This run uses the ASAP7 PDK with modified .lib files. The gates' delay, capacitance and power values were changed, so the results differ from those of the original ASAP7. The other PDK files (.lef, .gds, wire RC) are unchanged.

<file path="src/rtl/sync_fifo.sv">
// sync_fifo: show-ahead ready/valid FIFO of arbitrary depth with an explicit
// occupancy register, almost-full/almost-empty compares and synchronous flush.
module sync_fifo #(
  parameter int unsigned DEPTH      = 4,
  parameter int unsigned WORD_WIDTH = 8,
  parameter int unsigned AF_LEVEL   = DEPTH - 1,
  parameter int unsigned AE_LEVEL   = 1,
  localparam int unsigned LW        = $clog2(DEPTH + 1),
  localparam int unsigned PW        = (DEPTH > 2) ? $clog2(DEPTH) : 1
) (
  input  logic                  clk,
  input  logic                  rst,
  input  logic                  flush,
  input  logic                  wr_valid,
  output logic                  wr_ready,
  input  logic [WORD_WIDTH-1:0] wr_data,
  output logic                  rd_valid,
  input  logic                  rd_ready,
  output logic [WORD_WIDTH-1:0] rd_data,
  output logic [LW-1:0]         level,
  output logic                  almost_full,
  output logic                  almost_empty
);

  logic [WORD_WIDTH-1:0] mem_q [DEPTH];
  logic [PW-1:0]         wr_ptr_q, wr_ptr_d;
  logic [PW-1:0]         rd_ptr_q, rd_ptr_d;
  logic [LW-1:0]         level_q, level_d;
  logic                  push, pop, mem_we;

  // Explicit wrap at DEPTH-1 so non-power-of-two depths work.
  function automatic logic [PW-1:0] ptr_next(input logic [PW-1:0] p);
    return (p == PW'(DEPTH - 1)) ? '0 : p + 1'b1;
  endfunction

  // Handshake status derives only from the registered level.
  always_comb begin
    wr_ready     = (level_q != LW'(DEPTH));
    rd_valid     = (level_q != '0);
    push         = wr_valid & wr_ready;
    pop          = rd_valid & rd_ready;
    rd_data      = mem_q[rd_ptr_q];
    level        = level_q;
    almost_full  = (level_q >= LW'(AF_LEVEL));
    almost_empty = (level_q <= LW'(AE_LEVEL));
  end

  // Next-state pointers and level; flush discards any same-cycle push/pop.
  always_comb begin
    wr_ptr_d = wr_ptr_q;
    rd_ptr_d = rd_ptr_q;
    level_d  = level_q;
    mem_we   = 1'b0;
    if (flush) begin
      wr_ptr_d = '0;
      rd_ptr_d = '0;
      level_d  = '0;
    end else begin
      if (push) begin
        wr_ptr_d = ptr_next(wr_ptr_q);
        mem_we   = 1'b1;
      end
      if (pop) rd_ptr_d = ptr_next(rd_ptr_q);
      unique case ({push, pop})
        2'b10:   level_d = level_q + LW'(1);
        2'b01:   level_d = level_q - LW'(1);
        default: level_d = level_q;
      endcase
    end
  end

  // Control state register with synchronous reset.
  always_ff @(posedge clk) begin
    if (rst) begin
      wr_ptr_q <= '0;
      rd_ptr_q <= '0;
      level_q  <= '0;
    end else begin
      wr_ptr_q <= wr_ptr_d;
      rd_ptr_q <= rd_ptr_d;
      level_q  <= level_d;
    end
  end

  // Storage write; contents are never cleared.
  always_ff @(posedge clk) begin
    if (mem_we && !rst) mem_q[wr_ptr_q] <= wr_data;
  end

endmodule

</file>
<file path="config.mk">
export PLATFORM = asap7
export DESIGN_NAME = sync_fifo
export DESIGN_NICKNAME = d
export VERILOG_FILES = /design/src/rtl/sync_fifo.sv
export SDC_FILE = /design/constraint.sdc
export NUM_CORES = 1
export LEC_CHECK = 0
export CAP_MARGIN = 20
export CORE_MARGIN = 1
export CORE_UTILIZATION = 50
export CORNER = WC
export DETAILED_ROUTE_END_ITERATION = 10
export DONT_BUFFER_PORTS = 1
export PLACE_DENSITY = 0.68
export REMOVE_ABC_BUFFERS = 1
export SYNTH_ARGS = -nofsm -noshare
export SYNTH_HDL_FRONTEND = slang
export SYNTH_SLANG_ARGS = --single-unit
export TNS_END_PERCENT = 50
export WC_NLDM_LIB_FILES = /design/modified/asap7sc7p5t_AO_RVT_SS_nldm_211120.lib /design/modified/asap7sc7p5t_INVBUF_RVT_SS_nldm_220122.lib /design/modified/asap7sc7p5t_OA_RVT_SS_nldm_211120.lib /design/modified/asap7sc7p5t_SIMPLE_RVT_SS_nldm_211120.lib /design/modified/asap7sc7p5t_SEQ_RVT_SS_nldm_220123.lib
</file>
<file path="constraint.sdc">
# times in ps, capacitances in fF
create_clock -name clk -period 1400 [get_ports clk]
set_input_delay 0 -clock clk [delete_from_list [all_inputs] [get_ports clk]]
set_output_delay 0 -clock clk [all_outputs]
set_load 5 [all_outputs]
</file>
<file path="asap7_excerpts/config.mk">
# Some lines of asap7/config.mk
# The design's config.mk overrides what is set with ?=.
export DONT_USE_CELLS          = *x1p*_ASAP7* *xp*_ASAP7*
export DONT_USE_CELLS          += SDF* ICG*
export IO_PLACER_H             ?= M4
export IO_PLACER_V             ?= M5
export MIN_ROUTING_LAYER       ?= M2
export MIN_CLK_ROUTING_LAYER   ?= M4
export MAX_ROUTING_LAYER       ?= M7
</file>
<file path="asap7_excerpts/tech.lef">
# Some lines of asap7/lef/asap7_tech_1x_201209.lef
LAYER M1
  TYPE ROUTING ;
  DIRECTION VERTICAL ;
  PITCH 0.036 ;
  WIDTH 0.018 ;
END M1
LAYER M2
  TYPE ROUTING ;
  DIRECTION HORIZONTAL ;
  WIDTH 0.018 ;
  PITCH 0.045 0.036 ;
END M2
LAYER M3
  TYPE ROUTING ;
  DIRECTION VERTICAL ;
  PITCH 0.036 ;
  WIDTH 0.018 ;
END M3
LAYER M4
  TYPE ROUTING ;
  DIRECTION HORIZONTAL ;
  PITCH 0.048 ;
  WIDTH 0.024 ;
END M4
LAYER M5
  TYPE ROUTING ;
  DIRECTION VERTICAL ;
  PITCH 0.048 ;
  WIDTH 0.024 ;
END M5
LAYER M6
  TYPE ROUTING ;
  DIRECTION HORIZONTAL ;
  PITCH 0.064 ;
  WIDTH 0.032 ;
END M6
LAYER M7
  TYPE ROUTING ;
  DIRECTION VERTICAL ;
  PITCH 0.064 ;
  WIDTH 0.032 ;
  TYPE ROUTING ;
  DIRECTION VERTICAL ;
END M7
# Some lines of asap7/lef/asap7sc7p5t_28_R_1x_220121a.lef
SITE asap7sc7p5t
  CLASS CORE ;
  SIZE 0.054 BY 0.270 ;
END asap7sc7p5t
</file>
<file path="asap7_excerpts/setRC.tcl">
# Some lines of asap7/setRC.tcl
# kohm/um and fF/um, for estimates until the routed wires are extracted.
set_layer_rc -layer M2 -resistance 4.62311E-02 -capacitance 1.84542E-01
set_layer_rc -layer M3 -resistance 3.63251E-02 -capacitance 1.53955E-01
set_layer_rc -layer M4 -resistance 2.03083E-02 -capacitance 1.89434E-01
set_layer_rc -layer M5 -resistance 1.93005E-02 -capacitance 1.71593E-01
set_layer_rc -layer M6 -resistance 1.18619E-02 -capacitance 1.76146E-01
set_layer_rc -layer M7 -resistance 1.25311E-02 -capacitance 1.47030E-01
set_wire_rc -signal -resistance 3.23151E-02 -capacitance 1.73323E-01
set_wire_rc -clock -resistance 5.13971E-02 -capacitance 1.44549E-01
</file>
<file path="asap7_excerpts/modified/cells.lib">
/* modified .lib (not the original values) */
/* An excerpt, not the whole library; the values are the modified ones that the flow read. It holds,
   for a selection of cell families, the type with the most total area after synthesis of the first
   run. Some cells of the worst setup path after layout of the first run are included. Delay tables
   are given for some arcs of that path, cut to the rows and columns near its slews and loads.
   Further tables are examples, with their first few index points only. Units and nominal
   conditions, the same in each file, are given once. Everything else is left out. */
/* /design/modified/asap7sc7p5t_AO_RVT_SS_nldm_211120.lib (modified) */
library (asap7sc7p5t_AO_RVT_SS_nldm_211120) {
  delay_model : table_lookup;
  capacitive_load_unit (1,ff);
  leakage_power_unit : "1pW";
  time_unit : "1ps";
  voltage_unit : "1V";
  nom_voltage : 0.63;
  lu_table_template (delay_template_7x7_x1) {
    variable_1 : input_net_transition;
    variable_2 : total_output_net_capacitance;
  }
  power_lut_template (power_template_7x7_x1) {
    variable_1 : input_transition_time;
    variable_2 : total_output_net_capacitance;
  }
  cell (AO21x1_ASAP7_75t_R) {
    area : 0.08748;
    leakage_power () {
      value : 1164.77;
    }
    pin (Y) {
      direction : output;
      function : "(A1 * A2) + (B)";
      timing () {
        related_pin : "A2";
        timing_sense : positive_unate;
        timing_type : combinational;
        cell_rise (delay_template_7x7_x1) {
          index_1 ("80, 160, 320");
          index_2 ("0.72, 1.44");
          values ( \
            "66.4341, 74.8421", \
            "83.4386, 92.1108", \
            "106.115, 115.659" \
          );
        }
      }
      internal_power () {
        related_pin : "B";
        when : "(!A1 * !A2)";
        rise_power (power_template_7x7_x1) {
          index_1 ("5, 10, 20");
          index_2 ("0.72, 1.44");
          values ( \
            "0.073485, 0.0758956", \
            "0.0713564, 0.0738603", \
            "0.0674427, 0.0696582" \
          );
        }
      }
    }
    pin (A1) {
      direction : input;
      capacitance : 0.488781;
    }
    pin (A2) {
      direction : input;
      capacitance : 0.501839;
    }
    pin (B) {
      direction : input;
      capacitance : 0.502684;
    }
  }
}
/* /design/modified/asap7sc7p5t_INVBUF_RVT_SS_nldm_220122.lib (modified) */
library (asap7sc7p5t_INVBUF_RVT_SS_nldm_211120) {
  lu_table_template (delay_template_7x7_x1) {
    variable_1 : input_net_transition;
    variable_2 : total_output_net_capacitance;
  }
  cell (BUFx12f_ASAP7_75t_R) {
    area : 0.26244;
    leakage_power () {
      value : 9052.32;
    }
    pin (Y) {
      direction : output;
      function : "A";
    }
    pin (A) {
      direction : input;
      capacitance : 2.02348;
    }
  }
  cell (BUFx2_ASAP7_75t_R) {
    area : 0.0729;
    pin (Y) {
      direction : output;
      function : "A";
      timing () {
        related_pin : "A";
        timing_sense : positive_unate;
        timing_type : combinational;
        cell_rise (delay_template_7x7_x1) {
          index_1 ("20, 40");
          index_2 ("1.44, 2.88, 5.76");
          values ( \
            "40.6599, 47.8317, 60.9823", \
            "49.9147, 57.1144, 70.2772" \
          );
        }
      }
    }
    pin (A) {
      direction : input;
      capacitance : 0.471045;
    }
  }
  cell (INVx1_ASAP7_75t_R) {
    area : 0.04374;
    leakage_power () {
      value : 544.512;
    }
    pin (Y) {
      direction : output;
      function : "!A";
      timing () {
        related_pin : "A";
        timing_sense : negative_unate;
        timing_type : combinational;
        cell_rise (delay_template_7x7_x1) {
          index_1 ("5, 10");
          index_2 ("0.72, 1.44, 2.88");
          values ( \
            "11.029, 16.2319, 26.5054", \
            "12.9931, 18.2319, 28.5171" \
          );
        }
      }
    }
    pin (A) {
      direction : input;
      capacitance : 0.648218;
    }
  }
}
/* /design/modified/asap7sc7p5t_OA_RVT_SS_nldm_211120.lib (modified) */
library (asap7sc7p5t_OA_RVT_SS_nldm_211120) {
  lu_table_template (delay_template_7x7_x1) {
    variable_1 : input_net_transition;
    variable_2 : total_output_net_capacitance;
  }
  cell (OA211x2_ASAP7_75t_R) {
    area : 0.11664;
    leakage_power () {
      value : 942.782;
    }
    pin (Y) {
      direction : output;
      function : "(A1 * B * C) + (A2 * B * C)";
      timing () {
        related_pin : "A2";
        timing_sense : positive_unate;
        timing_type : combinational;
        cell_fall (delay_template_7x7_x1) {
          index_1 ("40, 80");
          index_2 ("5.76, 11.52, 23.04");
          values ( \
            "121.449, 148.041, 196.06", \
            "141.631, 168.13, 216.129" \
          );
        }
      }
    }
    pin (A1) {
      direction : input;
      capacitance : 0.475144;
    }
    pin (A2) {
      direction : input;
      capacitance : 0.505473;
    }
    pin (B) {
      direction : input;
      capacitance : 0.383189;
    }
    pin (C) {
      direction : input;
      capacitance : 0.393914;
    }
  }
}
/* /design/modified/asap7sc7p5t_SIMPLE_RVT_SS_nldm_211120.lib (modified) */
library (asap7sc7p5t_SIMPLE_RVT_SS_nldm_211120) {
  lu_table_template (delay_template_7x7_x1) {
    variable_1 : input_net_transition;
    variable_2 : total_output_net_capacitance;
  }
  power_lut_template (power_template_7x7_x1) {
    variable_1 : input_transition_time;
    variable_2 : total_output_net_capacitance;
  }
  cell (AND3x1_ASAP7_75t_R) {
    area : 0.08748;
    leakage_power () {
      value : 1100.69;
    }
    pin (Y) {
      direction : output;
      function : "(A * B * C)";
      timing () {
        related_pin : "A";
        timing_sense : positive_unate;
        timing_type : combinational;
        cell_rise (delay_template_7x7_x1) {
          index_1 ("5, 10");
          index_2 ("0.72, 1.44");
          values ( \
            "38.1883, 45.1354", \
            "39.6298, 46.5359" \
          );
        }
      }
      internal_power () {
        related_pin : "C";
        rise_power (power_template_7x7_x1) {
          index_1 ("5, 10");
          index_2 ("0.72, 1.44");
          values ( \
            "0.0726939, 0.0753952", \
            "0.0709591, 0.0736004" \
          );
        }
      }
    }
    pin (A) {
      direction : input;
      capacitance : 0.735215;
    }
    pin (B) {
      direction : input;
      capacitance : 0.684918;
    }
    pin (C) {
      direction : input;
      capacitance : 0.68386;
    }
  }
  cell (NAND2x2_ASAP7_75t_R) {
    area : 0.1458;
    leakage_power () {
      value : 856.712;
    }
    pin (Y) {
      direction : output;
      function : "(!A) + (!B)";
      timing () {
        related_pin : "B";
        timing_sense : negative_unate;
        timing_type : combinational;
        cell_fall (delay_template_7x7_x1) {
          index_1 ("80, 160, 320");
          index_2 ("1.44, 2.88");
          values ( \
            "33.042, 43.207", \
            "41.5363, 55.508", \
            "50.855, 69.794" \
          );
        }
      }
    }
    pin (A) {
      direction : input;
      capacitance : 2.40023;
    }
    pin (B) {
      direction : input;
      capacitance : 2.56067;
    }
  }
  cell (NOR2x1_ASAP7_75t_R) {
    area : 0.08748;
    leakage_power () {
      value : 1041.45;
    }
    pin (Y) {
      direction : output;
      function : "(!A * !B)";
      timing () {
        related_pin : "A";
        timing_sense : negative_unate;
        timing_type : combinational;
        cell_rise (delay_template_7x7_x1) {
          index_1 ("5, 10");
          index_2 ("0.72, 1.44, 2.88");
          values ( \
            "16.1759, 21.57, 32.2405", \
            "18.0691, 23.5032, 34.2176" \
          );
        }
      }
    }
    pin (A) {
      direction : input;
      capacitance : 1.08124;
    }
    pin (B) {
      direction : input;
      capacitance : 1.099;
    }
  }
  cell (OR3x1_ASAP7_75t_R) {
    area : 0.08748;
    leakage_power () {
      value : 660.957;
    }
    pin (Y) {
      direction : output;
      function : "(A) + (B) + (C)";
      timing () {
        related_pin : "A";
        timing_sense : positive_unate;
        timing_type : combinational;
        cell_rise (delay_template_7x7_x1) {
          index_1 ("5, 10");
          index_2 ("0.72, 1.44, 2.88");
          values ( \
            "29.0687, 36.4328, 50.5441", \
            "31.704, 39.1043, 53.282" \
          );
        }
      }
    }
    pin (A) {
      direction : input;
      capacitance : 0.686474;
    }
    pin (B) {
      direction : input;
      capacitance : 0.638629;
    }
    pin (C) {
      direction : input;
      capacitance : 0.63928;
    }
  }
  cell (XNOR2x2_ASAP7_75t_R) {
    area : 0.16038;
    leakage_power () {
      value : 2459.97;
    }
    pin (Y) {
      direction : output;
      function : "(A * B) + (!A * !B)";
      timing () {
        related_pin : "A";
        timing_sense : positive_unate;
        timing_type : combinational;
        when : "B";
        cell_rise (delay_template_7x7_x1) {
          index_1 ("5, 10, 20");
          index_2 ("1.44, 2.88");
          values ( \
            "45.7608, 54.2059", \
            "47.6599, 56.108", \
            "51.4029, 59.8355" \
          );
        }
      }
    }
    pin (A) {
      direction : input;
      capacitance : 0.929257;
    }
    pin (B) {
      direction : input;
      capacitance : 0.884555;
    }
  }
}
/* /design/modified/asap7sc7p5t_SEQ_RVT_SS_nldm_220123.lib (modified) */
library (asap7sc7p5t_SEQ_RVT_SS_nldm_220123) {
  lu_table_template (delay_template_7x7) {
    variable_1 : input_net_transition;
    variable_2 : total_output_net_capacitance;
  }
  power_lut_template (passive_power_template_7x1) {
    variable_1 : input_transition_time;
  }
  cell (DFFHQNx1_ASAP7_75t_R) {
    area : 0.2916;
    leakage_power () {
      value : 1794.5;
    }
    pin (QN) {
      direction : output;
      function : "IQN";
      timing () {
        related_pin : "CLK";
        timing_sense : non_unate;
        timing_type : rising_edge;
        cell_rise (delay_template_7x7) {
          index_1 ("80, 160, 320");
          index_2 ("5.76, 11.52, 23.04");
          values ( \
            "135.456, 174.206, 249.627", \
            "150.46, 189.223, 264.628", \
            "171.421, 210.179, 285.634" \
          );
        }
      }
    }
    pin (CLK) {
      direction : input;
      capacitance : 0.607428;
      internal_power () {
        when : "(!D * !QN)";
        fall_power (passive_power_template_7x1) {
          index_1 ("5, 10");
          values ( \
            "0.333963, 0.332407" \
          );
        }
      }
    }
    pin (D) {
      direction : input;
      capacitance : 0.713627;
    }
    ff (IQN,IQNN) {
      clocked_on : "CLK";
      next_state : "!D";
    }
  }
}
</file>
Results with the modified .lib:
# Word level (Yosys, flattened, before mapping)
# Memories as Yosys holds them, arrays and structs flattened. A register that Yosys moved wholly into a read port is not among the register bits.
# Cells that the tools add are included.
[classes] n_eq_ne=5 order_cmp=2 muxes=9 bitwise_logic=2 addsub=4 n_reduce_logical=5
[op_table] op="2-to-1 mux 2 bit" count=4
[op_table] op="== test 2 bit (second input constant)" count=3
[op_table] op="case mux 3 bit (2 select lines)" count=1
[op_table] op="adder 2 x 1 -> 2 bit (second input constant)" count=2
[op_table] op="2-to-1 mux 1 bit" count=4
[op_table] op="adder 3 x 1 -> 3 bit (second input constant)" count=1
[op_table] op=">= comparator 3 x 2 -> 1 bit (second input constant)" count=1
[op_table] op="less-or-equal comparator 3 x 1 -> 1 bit (second input constant)" count=1
[op_table] op="inequality test 3 bit (second input constant)" count=1
[op_table] op="nonzero test 3 bit" count=1
[op_table] op="subtractor 3 x 1 -> 3 bit (second input constant)" count=1
[op_table] op="bitwise AND 1 bit" count=2
[op_table] op="== test 2 x 1 -> 1 bit (second input constant)" count=1
[op_table] op="nonzero test 2 bit" count=1
[op_table] op="OR reduction 2 bit" count=1
[op_table] op="logical AND 1 bit" count=1
[op_table] op="logical NOT 1 bit" count=1
[word_totals] in_bits=13 mem_bits_rw=32 wordCells=31 register_bits=7 memories=1 out_inout_bits=15
[memory_table] memory="mem_q" depth=4 word_bits=8 read_ports=1 rd_clocked_by_memory_dff=1 write_ports=1 line="25" text="logic [WORD_WIDTH-1:0] mem_q [DEPTH];"

# Depth between registers and ports, before layout
# Gate-level depths: netlist of the first run.
[depth] depth_word=7 ltp_mapped=7 depth_no_buf=4

# Least setup slack after synthesis of the first run
# OpenSTA, ideal clock, no wires.
[synth_timing] path_kind="reg-to-reg" startpoint="register level_q[1], in the netlist level[1]" endpoint="memory mem_q[1][0]" path_stages_with_launch=8 arrival_ps=424.9 n_path_buf=3 slack_ps=944.5 period_less_slack_ps=455.5 t_required_ps=1369.5 setup_time_ps=30.5 path_cell_list="DFFHQNx1 > BUFx12f > NAND2x2 > OA211x2 > BUFx12f > BUFx12f > AND3x1 > AO21x2"
[synth_between] elab_chain_cells=7
[synth_lines] element="start, declared" line="28" text="logic [LW-1:0] level_q, level_d;"
[synth_lines] element="start signal, assigned" line="81" text="level_q <= level_d;"
[synth_lines] element="inequality test 3 bit" line="38" text="wr_ready = (level_q != LW'(DEPTH));"
[synth_lines] element="bitwise AND 1 bit" line="40" text="push = wr_valid & wr_ready;"
[synth_lines] element="2-to-1 mux 1 bit" line="59" text="if (push) begin"
[synth_lines] element="2-to-1 mux 1 bit" line="54" text="if (flush) begin"
[synth_lines] element="logical AND 1 bit" line="87" text="if (mem_we && !rst) mem_q[wr_ptr_q] <= wr_data;"
[synth_lines] element="2-to-1 mux 1 bit" line="87"
[synth_lines] element="2-to-1 mux 1 bit (not written as such)" line="87"
[synth_lines] element="end, declared" line="25"
# No other way between the ends.

# Worst setup path in the final report of the first run
[layout_timing] startpoint="register level_q[1], in the netlist level[1]" endpoint="memory mem_q[0][6]"
# Same word-level chain as after synthesis.

# The excerpt's cells in the synthesized netlist of the first run
[synth_cell_usage] cell_type="DFFHQNx1" count=41 total_area_um2=11.956
[synth_cell_usage] cell_type="AND3x1" count=40 total_area_um2=3.499
[synth_cell_usage] cell_type="AO21x1" count=30 total_area_um2=2.624
[synth_cell_usage] cell_type="INVx1" count=40 total_area_um2=1.750
[synth_cell_usage] cell_type="BUFx12f" count=5 total_area_um2=1.312
[synth_cell_usage] cell_type="OA211x2" count=10 total_area_um2=1.166
[synth_cell_usage] cell_type="NAND2x2" count=5 total_area_um2=0.729
[synth_cell_usage] cell_type="NOR2x1" count=8 total_area_um2=0.700
[synth_cell_usage] cell_type="BUFx2" count=7 total_area_um2=0.510
[synth_cell_usage] cell_type="XNOR2x2" count=2 total_area_um2=0.321
[synth_cell_usage] cell_type="OR3x1" count=3 total_area_um2=0.262
[synth_cell_usage] cell_type="types not in the excerpt (14)" count=51 total_area_um2=5.365
[synth_cell_usage] cell_type="total" count=242 total_area_um2=30.195

# Worst setup path after layout of the first run, arc by arc
# With extracted wires. A load is pins plus wire; the timer also models wire resistance, so a delay can differ from the table's value at that load.
[layout_path_start] path_kind="reg-to-reg" launch_clock_arrival_ps=121.4
[layout_path_arcs] cell_type="DFFHQNx1" pins="CLK->QN" edge_in_out="rise->rise" input_wire_delay_ps=0.0 input_slew_ps=103.4 load_fF=8.19 arc_delay_ps=156.0
[layout_path_arcs] cell_type="NAND2x2" pins="B->Y" edge_in_out="rise->fall" input_wire_delay_ps=0.5 input_slew_ps=137.4 load_fF=2.47 arc_delay_ps=48.3
[layout_path_arcs] cell_type="OA211x2" pins="A2->Y" edge_in_out="fall->fall" input_wire_delay_ps=0.3 input_slew_ps=60.0 load_fF=17.69 arc_delay_ps=181.9
[layout_path_arcs] cell_type="NAND2x2" pins="B->Y" edge_in_out="fall->rise" input_wire_delay_ps=3.9 input_slew_ps=179.3 load_fF=5.60 arc_delay_ps=106.7
[layout_path_arcs] cell_type="AO21x1" pins="A2->Y" edge_in_out="rise->rise" input_wire_delay_ps=0.2 input_slew_ps=126.6 load_fF=0.61 arc_delay_ps=75.0
[layout_path_arcs] cell_type="BUFx2" pins="A->Y" edge_in_out="rise->rise" input_wire_delay_ps=0.1 input_slew_ps=29.5 load_fF=0.81 arc_delay_ps=41.9
[layout_path_end] arrival_ps=736.2 t_required_ps=1501.3 slack_ps=765.1

Results with the modified .lib:
==> metrics list, run 1 <==
- Result of the run: finished, final reports clean
- Most frequent cells after synthesis: DFFHQNx1_ASAP7_75t_R (41), AND3x1_ASAP7_75t_R (40), INVx1_ASAP7_75t_R (40), AO21x1_ASAP7_75t_R (30), AO21x2_ASAP7_75t_R (20)
- Summed over all nets, the half-perimeter wirelength after detailed placement is between 300 and 400 um.
* Die width: 9.77 um
- Clock-pin slew of the registers on the worst-case setup and hold paths: ~100 ps
- After synthesis, the share of flip-flops with an asynchronous set or reset is 0%.
- Drt wl/cell: around 1.6 um
- Ratio of final minimum period to clock period: ~45%
* Worst Max-Slew Pin Slew: roughly 260 ps
* Number of iterations in the first detailed-routing pass: 2
* Clock share of power: approximately 28%
* Total routed wire length on the M2 layer: around 210 um
* Fraction of final layout cells sized beyond drive strength 1: around two fifths
* Required @ worst endpoint: 1501 ps
- TritonCTS clock tree: done
- Relative slew slack: between 10% and 20%
- Reg power frac: between 40% and 50%
- The worst path in the final design needs a cycle of around 630 ps, including I/O delays and setup.
- Critical Path AT: 736 ps
- After detailed routing, the total wire length is roughly 540 um.
* CTS H-tree depth: 2
* Synthesized netlist cell count: about 240
* Post-synthesis compound-gate area fraction: 21.9%
* Floorplan row count: 28
- Pwr per Cell Area: 1590 nW/um^2
- Post-CTS repair changed the size of 0 cells.
* Most frequently used cell type in the post-synthesis netlist: DFFHQNx1_ASAP7_75t_R
- Dividing the detail-routed via count by the number of cells gives slightly above 6.
* Count of maximum capacitance violations: 0
- Sw frac: 37.4%
* Class of the tightest hold or removal check: in -> reg
- Sequential element share of the synthesized area: roughly two fifths
- Worst supply voltage drop on vdd: between 500 and 600 uV
- The worst setup path is captured at a flop.
- After Yosys synthesis, full adders, half adders and majority gates account for 0% of the synthesized area.
- Most used DFF post-synth: DFFHQNx1_ASAP7_75t_R
- Setup repair after global routing left no endpoint under its margin.
- Total leakage power: 294 nW
- At the placement stage, the worst setup path has a slack of 819 ps.
* Internal power: between 30 and 40 uW
- Entering global routing, the biggest net connects 33 pins.
* M3 wire length: ~260 um
- M4 wire length: approximately 40 um
* Area grow syn2layout: 13.1%
* Die height: 9.77 um
- Critical setup path kind: reg -> reg
- Post-detailed-route DRC marker count: 0
- Summing the areas of all xor and xnor instances in the mapped netlist gives about 2.1% of the synthesized area.
* Number of synthesized register bits: between 40 and 50
- After Yosys synthesis, and, or, nand and nor cells account for between 20 and 25% of the synthesized area.
- Setup violations remaining at the end of the flow were counted as 0.
- Antenna Nets Post-Route: 0
- Die footprint: about 95 um^2
- Number of failing hold endpoints at the final stage: 0
* Area inside the core boundary: just under 60 um^2
- Largest area contributor in the netlist: DFFHQNx1_ASAP7_75t_R
- The count of buffers added on input and output ports is 0.
- In this run the mean area of a mapped cell was ~0.12 um^2.
- Yosys attributes the largest share of cell area to DFFHQNx1_ASAP7_75t_R (40%), AND3x1_ASAP7_75t_R (12%), AO21x1_ASAP7_75t_R (8.7%).
- The clock drives between 40 and 50 sinks.
- RD Place Congestion: ~0.50
- Total number of nets in the final design: 300
- Count of cell types in the netlist: 25
- Cts bufs inserted: 5
- Number of buffers between clock root and the deepest sink: 2
* Power dissipated by switching net loads: 20.2 uW
- Fin. max-slew vios: 0
- By area, the combinational part of the netlist is dominated by simple AND/OR/NAND/NOR gates.
- The tree is rooted in a BUFx2_ASAP7_75t_R.
- 28 I/O pins were placed.
- Across all setup checks in the final design, the least slack found is between 700 and 800 ps.
* Global route overflow: 0
- Maximum achievable frequency: 1580 MHz
- Setup total negative slack on the finished layout was measured at 0 ps.
- Summing over every cut layer, the via total after detailed routing is 2144.
* Worst Setup Start Kind: flop
- Number of synthesis warnings: 1
* Number of global-route vias before repair: between 1500 and 2000
- GRT Overall Usage: 7.19%
* Global-route wire length before repair: 890 um
- Diodes inserted: 0
* Relative contribution of combinational cells to total power: roughly a quarter
* DRC marker count from the first detailed-route iteration: between 70 and 80
- Starting density of the core: about 52%
- Clock insertion delay at the later pin of the skew report: 121 ps
- Synth top area share: between 30 and 40%
- Clock skew: ~16 ps
- After filler insertion, the fill cell instance count of the layout stands at around 340.
- In this run the worst path has a maximum fanout of 18.
* Post-synthesis instance area: between 30 and 40 um^2
==> path summary, 6_finish.rpt <==
path	start	end	slack, ps	cells after the start
setup / recovery	level[1]	mem_q[0][6]	765	5
hold / removal	rd_ready	flop	17	5
hold reg to reg	mem_q[0][2]	mem_q[0][2]	121	2
setup reg to reg	level[1]	mem_q[0][6]	765	5
==> placed cells by master, fill, tap and decap left out, types with 8 or more instances in the layout <==
cell type and count:
INVx1_ASAP7_75t_R 40, AO21x1_ASAP7_75t_R 30, AND3x1_ASAP7_75t_R 40, DFFHQNx1_ASAP7_75t_R 40
OA211x2_ASAP7_75t_R 10, NAND2x1_ASAP7_75t_R 8, BUFx2_ASAP7_75t_R 56, AO21x2_ASAP7_75t_R 20
NOR2x1_ASAP7_75t_R 8
==> per-stage QoR <==
step,total power [mW],util (%),cells,cell area (um^2),hold slack [ps]
2_1_floorplan,0.0364,-,227,28.0,35.1
3_3_place_gp,0.0373,51.1,285,29.8,43.2
5_1_grt,0.0561,58.5,344,34.1,12.5
4_1_cts,0.0543,58.4,343,34.1,0.773
3_5_place_dp,0.0373,51.1,285,29.8,44.6
6_report,0.0541,58.5,344,34.1,17.0
==> critical path, stage by stage (launching register included) <==
cell and delay, ps:
DFFHQNx1_ASAP7_75t_R 156, NAND2x2_ASAP7_75t_R 48, OA211x2_ASAP7_75t_R 182, NAND2x2_ASAP7_75t_R 107, AO21x1_ASAP7_75t_R 75, BUFx2_ASAP7_75t_R 42
==> sequential cells by signal (all words and copies together), names as in the netlist, named ones only <==
| signal | flops |
|---|---|
| rd_ptr_q | 2 |
| wr_ptr_q | 2 |
| mem_q | 32 |
| level | 3 |
==> power by group through the flow <==
stage	clock (mW)	combinational, mW	sequential [mW]
2_1_floorplan	0	0.0101	0.0263
3_3_place_gp	0	0.0109	0.0264
3_5_place_dp	0	0.0110	0.0264
4_1_cts	0.0154	0.0133	0.0257
5_1_grt	0.0162	0.0140	0.0259
6_report	0.0152	0.0133	0.0257
==> layer usage <==
| metal | track usage [%] | up-vias | share of wire [%] |
|---|---|---|---|
| M2 | 16.2 | 1154 | 40 |
| M3 | 14.3 | 83 | 48 |
| M5 | 2.36 | 0 | 4.1 |
| M1 | - | 882 | - |
| M4 | 2.14 | 25 | 7.5 |
| M6 | 0 | 0 | 0 |
| M7 | 0 | - | 0 |
==> layout make-up <==
| cell class | count | area (um^2) | area share, % |
|---|---|---|---|
| multi-input cells | 145 | 14.2 | 41.7 |
| flip-flops and latches | 41 | 12.0 | 35.1 |
| repair buffers | 53 | 3.89 | 11.4 |
| inverters | 41 | 1.81 | 5.29 |
| well taps | 56 | 1.63 | 4.78 |
| clock buffers | 5 | 0.365 | 1.07 |
| clock inverters | 3 | 0.248 | 0.726 |
==> cells by family after synthesis <==
family | after synthesis
AND/OR/NAND/NOR | 74
buffers and inverters | 56
AO/OA/AOI/OAI | 67
XOR/XNOR | 4
flip-flops | 41
==> repair_timing <==
action	in CTS	in global routing
setup endpoints to repair	0	0
endpoints found under the hold margin	41	2
hold buffers	50	1
setup buffers	0	0
(Power assumes the default switching activity.)
==> inputs of run 2 (changes only) <==
Settings changed: PLACE_DENSITY 0.68 to 0.7.
Clock period 1400 ps to 581 ps, I/O delays scaled along.
Results with the modified .lib:
==> metrics list, run 2 (synthesized netlist as in run 1, its figures left out) <==
- Critical Path AT: between 600 and 700 ps
- In this run the deepest clock path goes through 2 buffers.
* TritonCTS clock tree: done
- The die is between 9 and 10 um tall.
- Area inside the core boundary: between 50 and 60 um^2
- Setup repair after global routing could not meet its margin everywhere.
- The slowest stage of the critical path belongs to the cell OA211x2_ASAP7_75t_R.
* Clock skew: about 13 ps
- The worst setup path is launched from a flop.
- Broken down by cell family, the worst path's largest delay share belongs to compound AO/OA/AOI/OAI gates.
- Start point of the worst min-delay path: rd_ready
- Area grow syn2layout: 14.4%
- Drt total wl: between 500 and 600 um
- Along the worst hold path, the cell count comes to 5.
- Along the worst path, the maximum fanout reaches 10.
* Buffers plus inverters on the worst setup path: 2
- Endpoint kind of the worst setup timing path: flop
* DRC marker count from the first detailed-route iteration: 33
- The initial utilization of the core area, before any placement, comes to slightly above 50%.
- Sinks on the clock net: 41
* Class of the tightest hold or removal check: in -> reg
- Post-route standard cell area excluding fillers: approximately 35 um^2
- The count of endpoints failing hold in the final timing report was 0.
* Number of standard cells in the layout, taps in and fillers out: between 300 and 400
- Detailed-placement wirelength estimate: approximately 340 um
- The count of nets left with antenna violations once routing finished came out at 0.
- The path with the worst hold slack has its endpoint at rd_ptr_q[0].
* Total number of nets in the final design: roughly 300
* Worst path cell trace: NAND2x2 > OA211x2 > BUFx3 > AND3x1 > BUFx2 > AO21x1
* Pwr per Cell Area: 3690 nW/um^2
- Placed cell count: 289
- Counting the fill cells in the layout gives between 300 and 400.
- Worst Max-Slew Pin Slew: approximately 170 ps
- Post-placement cell area: approximately 30 um^2
- For this run, the slowest stage of the critical path takes around 150 ps.
* Clock-pin slew of the registers on the worst-case setup and hold paths: between 90 and 100 ps
- 0 antenna diodes ended up in the layout.
- From left edge to right edge, the die measures 9.77 um.
* Required @ worst endpoint: just under 700 ps
- Die footprint: around 95 um^2
* Maximum achievable frequency: ~1800 MHz
- Most used cells in the layout excluding fill and tap cells: BUFx2_ASAP7_75t_R (51), INVx1_ASAP7_75t_R (41), AND3x1_ASAP7_75t_R (40), DFFHQNx1_ASAP7_75t_R (39), AO21x1_ASAP7_75t_R (30)
- Buffers inserted during clock tree synthesis total 5.
- Flip-flop count of the largest register after layout: 32
* Post-detailed-route DRC marker count: 0
- CTS H-tree depth: 2
- Counting cells, the worst reg-to-reg path comes to 6.
- Number of iterations in the first detailed-routing pass: 3
- Clock insertion delay at the later pin of the skew report: between 100 and 150 ps
- Root Buffer Master: BUFx2_ASAP7_75t_R
- In this run the count of I/O pins placed on the die edge is 28.
- The worst register-to-register path has a setup slack of 10 ps.
* Global route overflow: 0
- Setup tns final: 0 ps
- Pwr Total: 127 uW
* Pin count of the biggest net entering global routing: 33
* Routed via count divided by cell count: about 6.2
- The worst pin sits at a relative slew slack of 47.4%.
- At the end of routability-driven placement, the weighted congestion stood at ~0.52.
* Final setup viols: 0
- Floorplan row count: 28
* GRT Overall Usage: under 10%
- Post-layout util: 59.2%
* Worst reg2reg path endpoint: mem_q[3][1]
- Fraction of final layout cells sized beyond drive strength 1: 40.0%
- Drt wl/cell: 1.57 um
- Ratio of final minimum period to clock period: a little over nine tenths
- Across the run, the number of max-cap violations was 0.
- Worst supply voltage drop on vdd: 1030 uV
- Fin. max-slew vios: 0
- Registers take between 10 and 15 um^2.
* Register containing the most flip-flops in the final layout: mem_q
- Via count of the routed design: approximately 2100
- Multi-input gate area in the final layout: between 10 and 15 um^2
- Number of global-route vias before repair: 2049
- The run finished with clean final reports.
- Global-route wire length before repair: ~880 um
- Most common library cell in the layout ignoring fill and taps: BUFx2_ASAP7_75t_R
- After layout, the minimum clock period comes to around 570 ps.
- In this run the critical register-to-register path is launched from level[0].
- Input/output buffers: 0
* Critical setup path kind: reg -> reg
- In this run the static leakage power is around 300 nW.
-- run 2: cell types whose count changed in the layout (fill, tap and decap cells not counted), sizes merged --
cell  change
BUF       +2
-- run 2: worst max path at each step --
stage / from / to / slack [ps] / cells past startpoint
4_1_cts: flop / rd_data[3] / 5 / 2
5_1_grt: level[0] / mem_q[3][1] / -1 / 6
3_3_place_gp: wr_ptr_q[0] / mem_q[2][7] / 70 / 5
2_1_floorplan: wr_ptr_q[1] / mem_q[2][1] / 27 / 3
6_report: level[0] / mem_q[3][1] / 10 / 6
3_5_place_dp: level[0] / mem_q[3][2] / 64 / 5
-- run 2: area by class of cell --
| cell class | count | area share [%] |
|---|---|---|
| Timing Repair Buffer | 55 | 12.5 |
| Clock buffer | 5 | 1.06 |
| Clock inverter | 3 | 0.549 |
| Tap cell | 56 | 4.73 |
| Inverter | 41 | 5.23 |
| Sequential cell | 41 | 34.7 |
| Multi-Input combinational cell | 145 | 41.2 |
-- run 2: report_power, final --
group / total [mW] / internal, mW / switching [mW]
Sequential: 0.0615 / 0.0571 / 0.00432
Clock: 0.0345 / 0.00824 / 0.0262
Combinational: 0.0313 / 0.0144 / 0.0167
-- run 2: through the flow --
| stage | hold slack (ps) | setup slack [ps] |
|---|---|---|
| finish | 18.9 | 10.2 |
| global route | 15.1 | -1.32 |
| CTS | 0.343 | 4.87 |
| detailed placement | 44.8 | 63.5 |
| global placement | 43.1 | 69.9 |
| floorplan | 35.1 | 26.9 |
-- run 2: what timing repair did --
action | 4_1_cts | 5_1_grt
hold buffers | 45 | 1
setup buffers | 0 | 3
hold endpoints to repair | 41 | 3
resized for setup | 2 | 0
setup endpoints to repair | 8 | 9
-- run 2: worst register-to-register path: stages (launching register included) --
cell	delay, ps
DFFHQNx1_ASAP7_75t_R	121
NAND2x2_ASAP7_75t_R	53
OA211x2_ASAP7_75t_R	145
BUFx3_ASAP7_75t_R	100
AND3x1_ASAP7_75t_R	55
BUFx2_ASAP7_75t_R	40
AO21x1_ASAP7_75t_R	38
-- run 2: metal layers --
| metal | track usage [%] | wire, um |
|---|---|---|
| M3 | 15.2 | 271 |
| M4 | 1.93 | 37 |
| M2 | 14.8 | 217 |
| M7 | 0 | 0 |
| M5 | 2.40 | 16 |
| M6 | 0 | 0 |
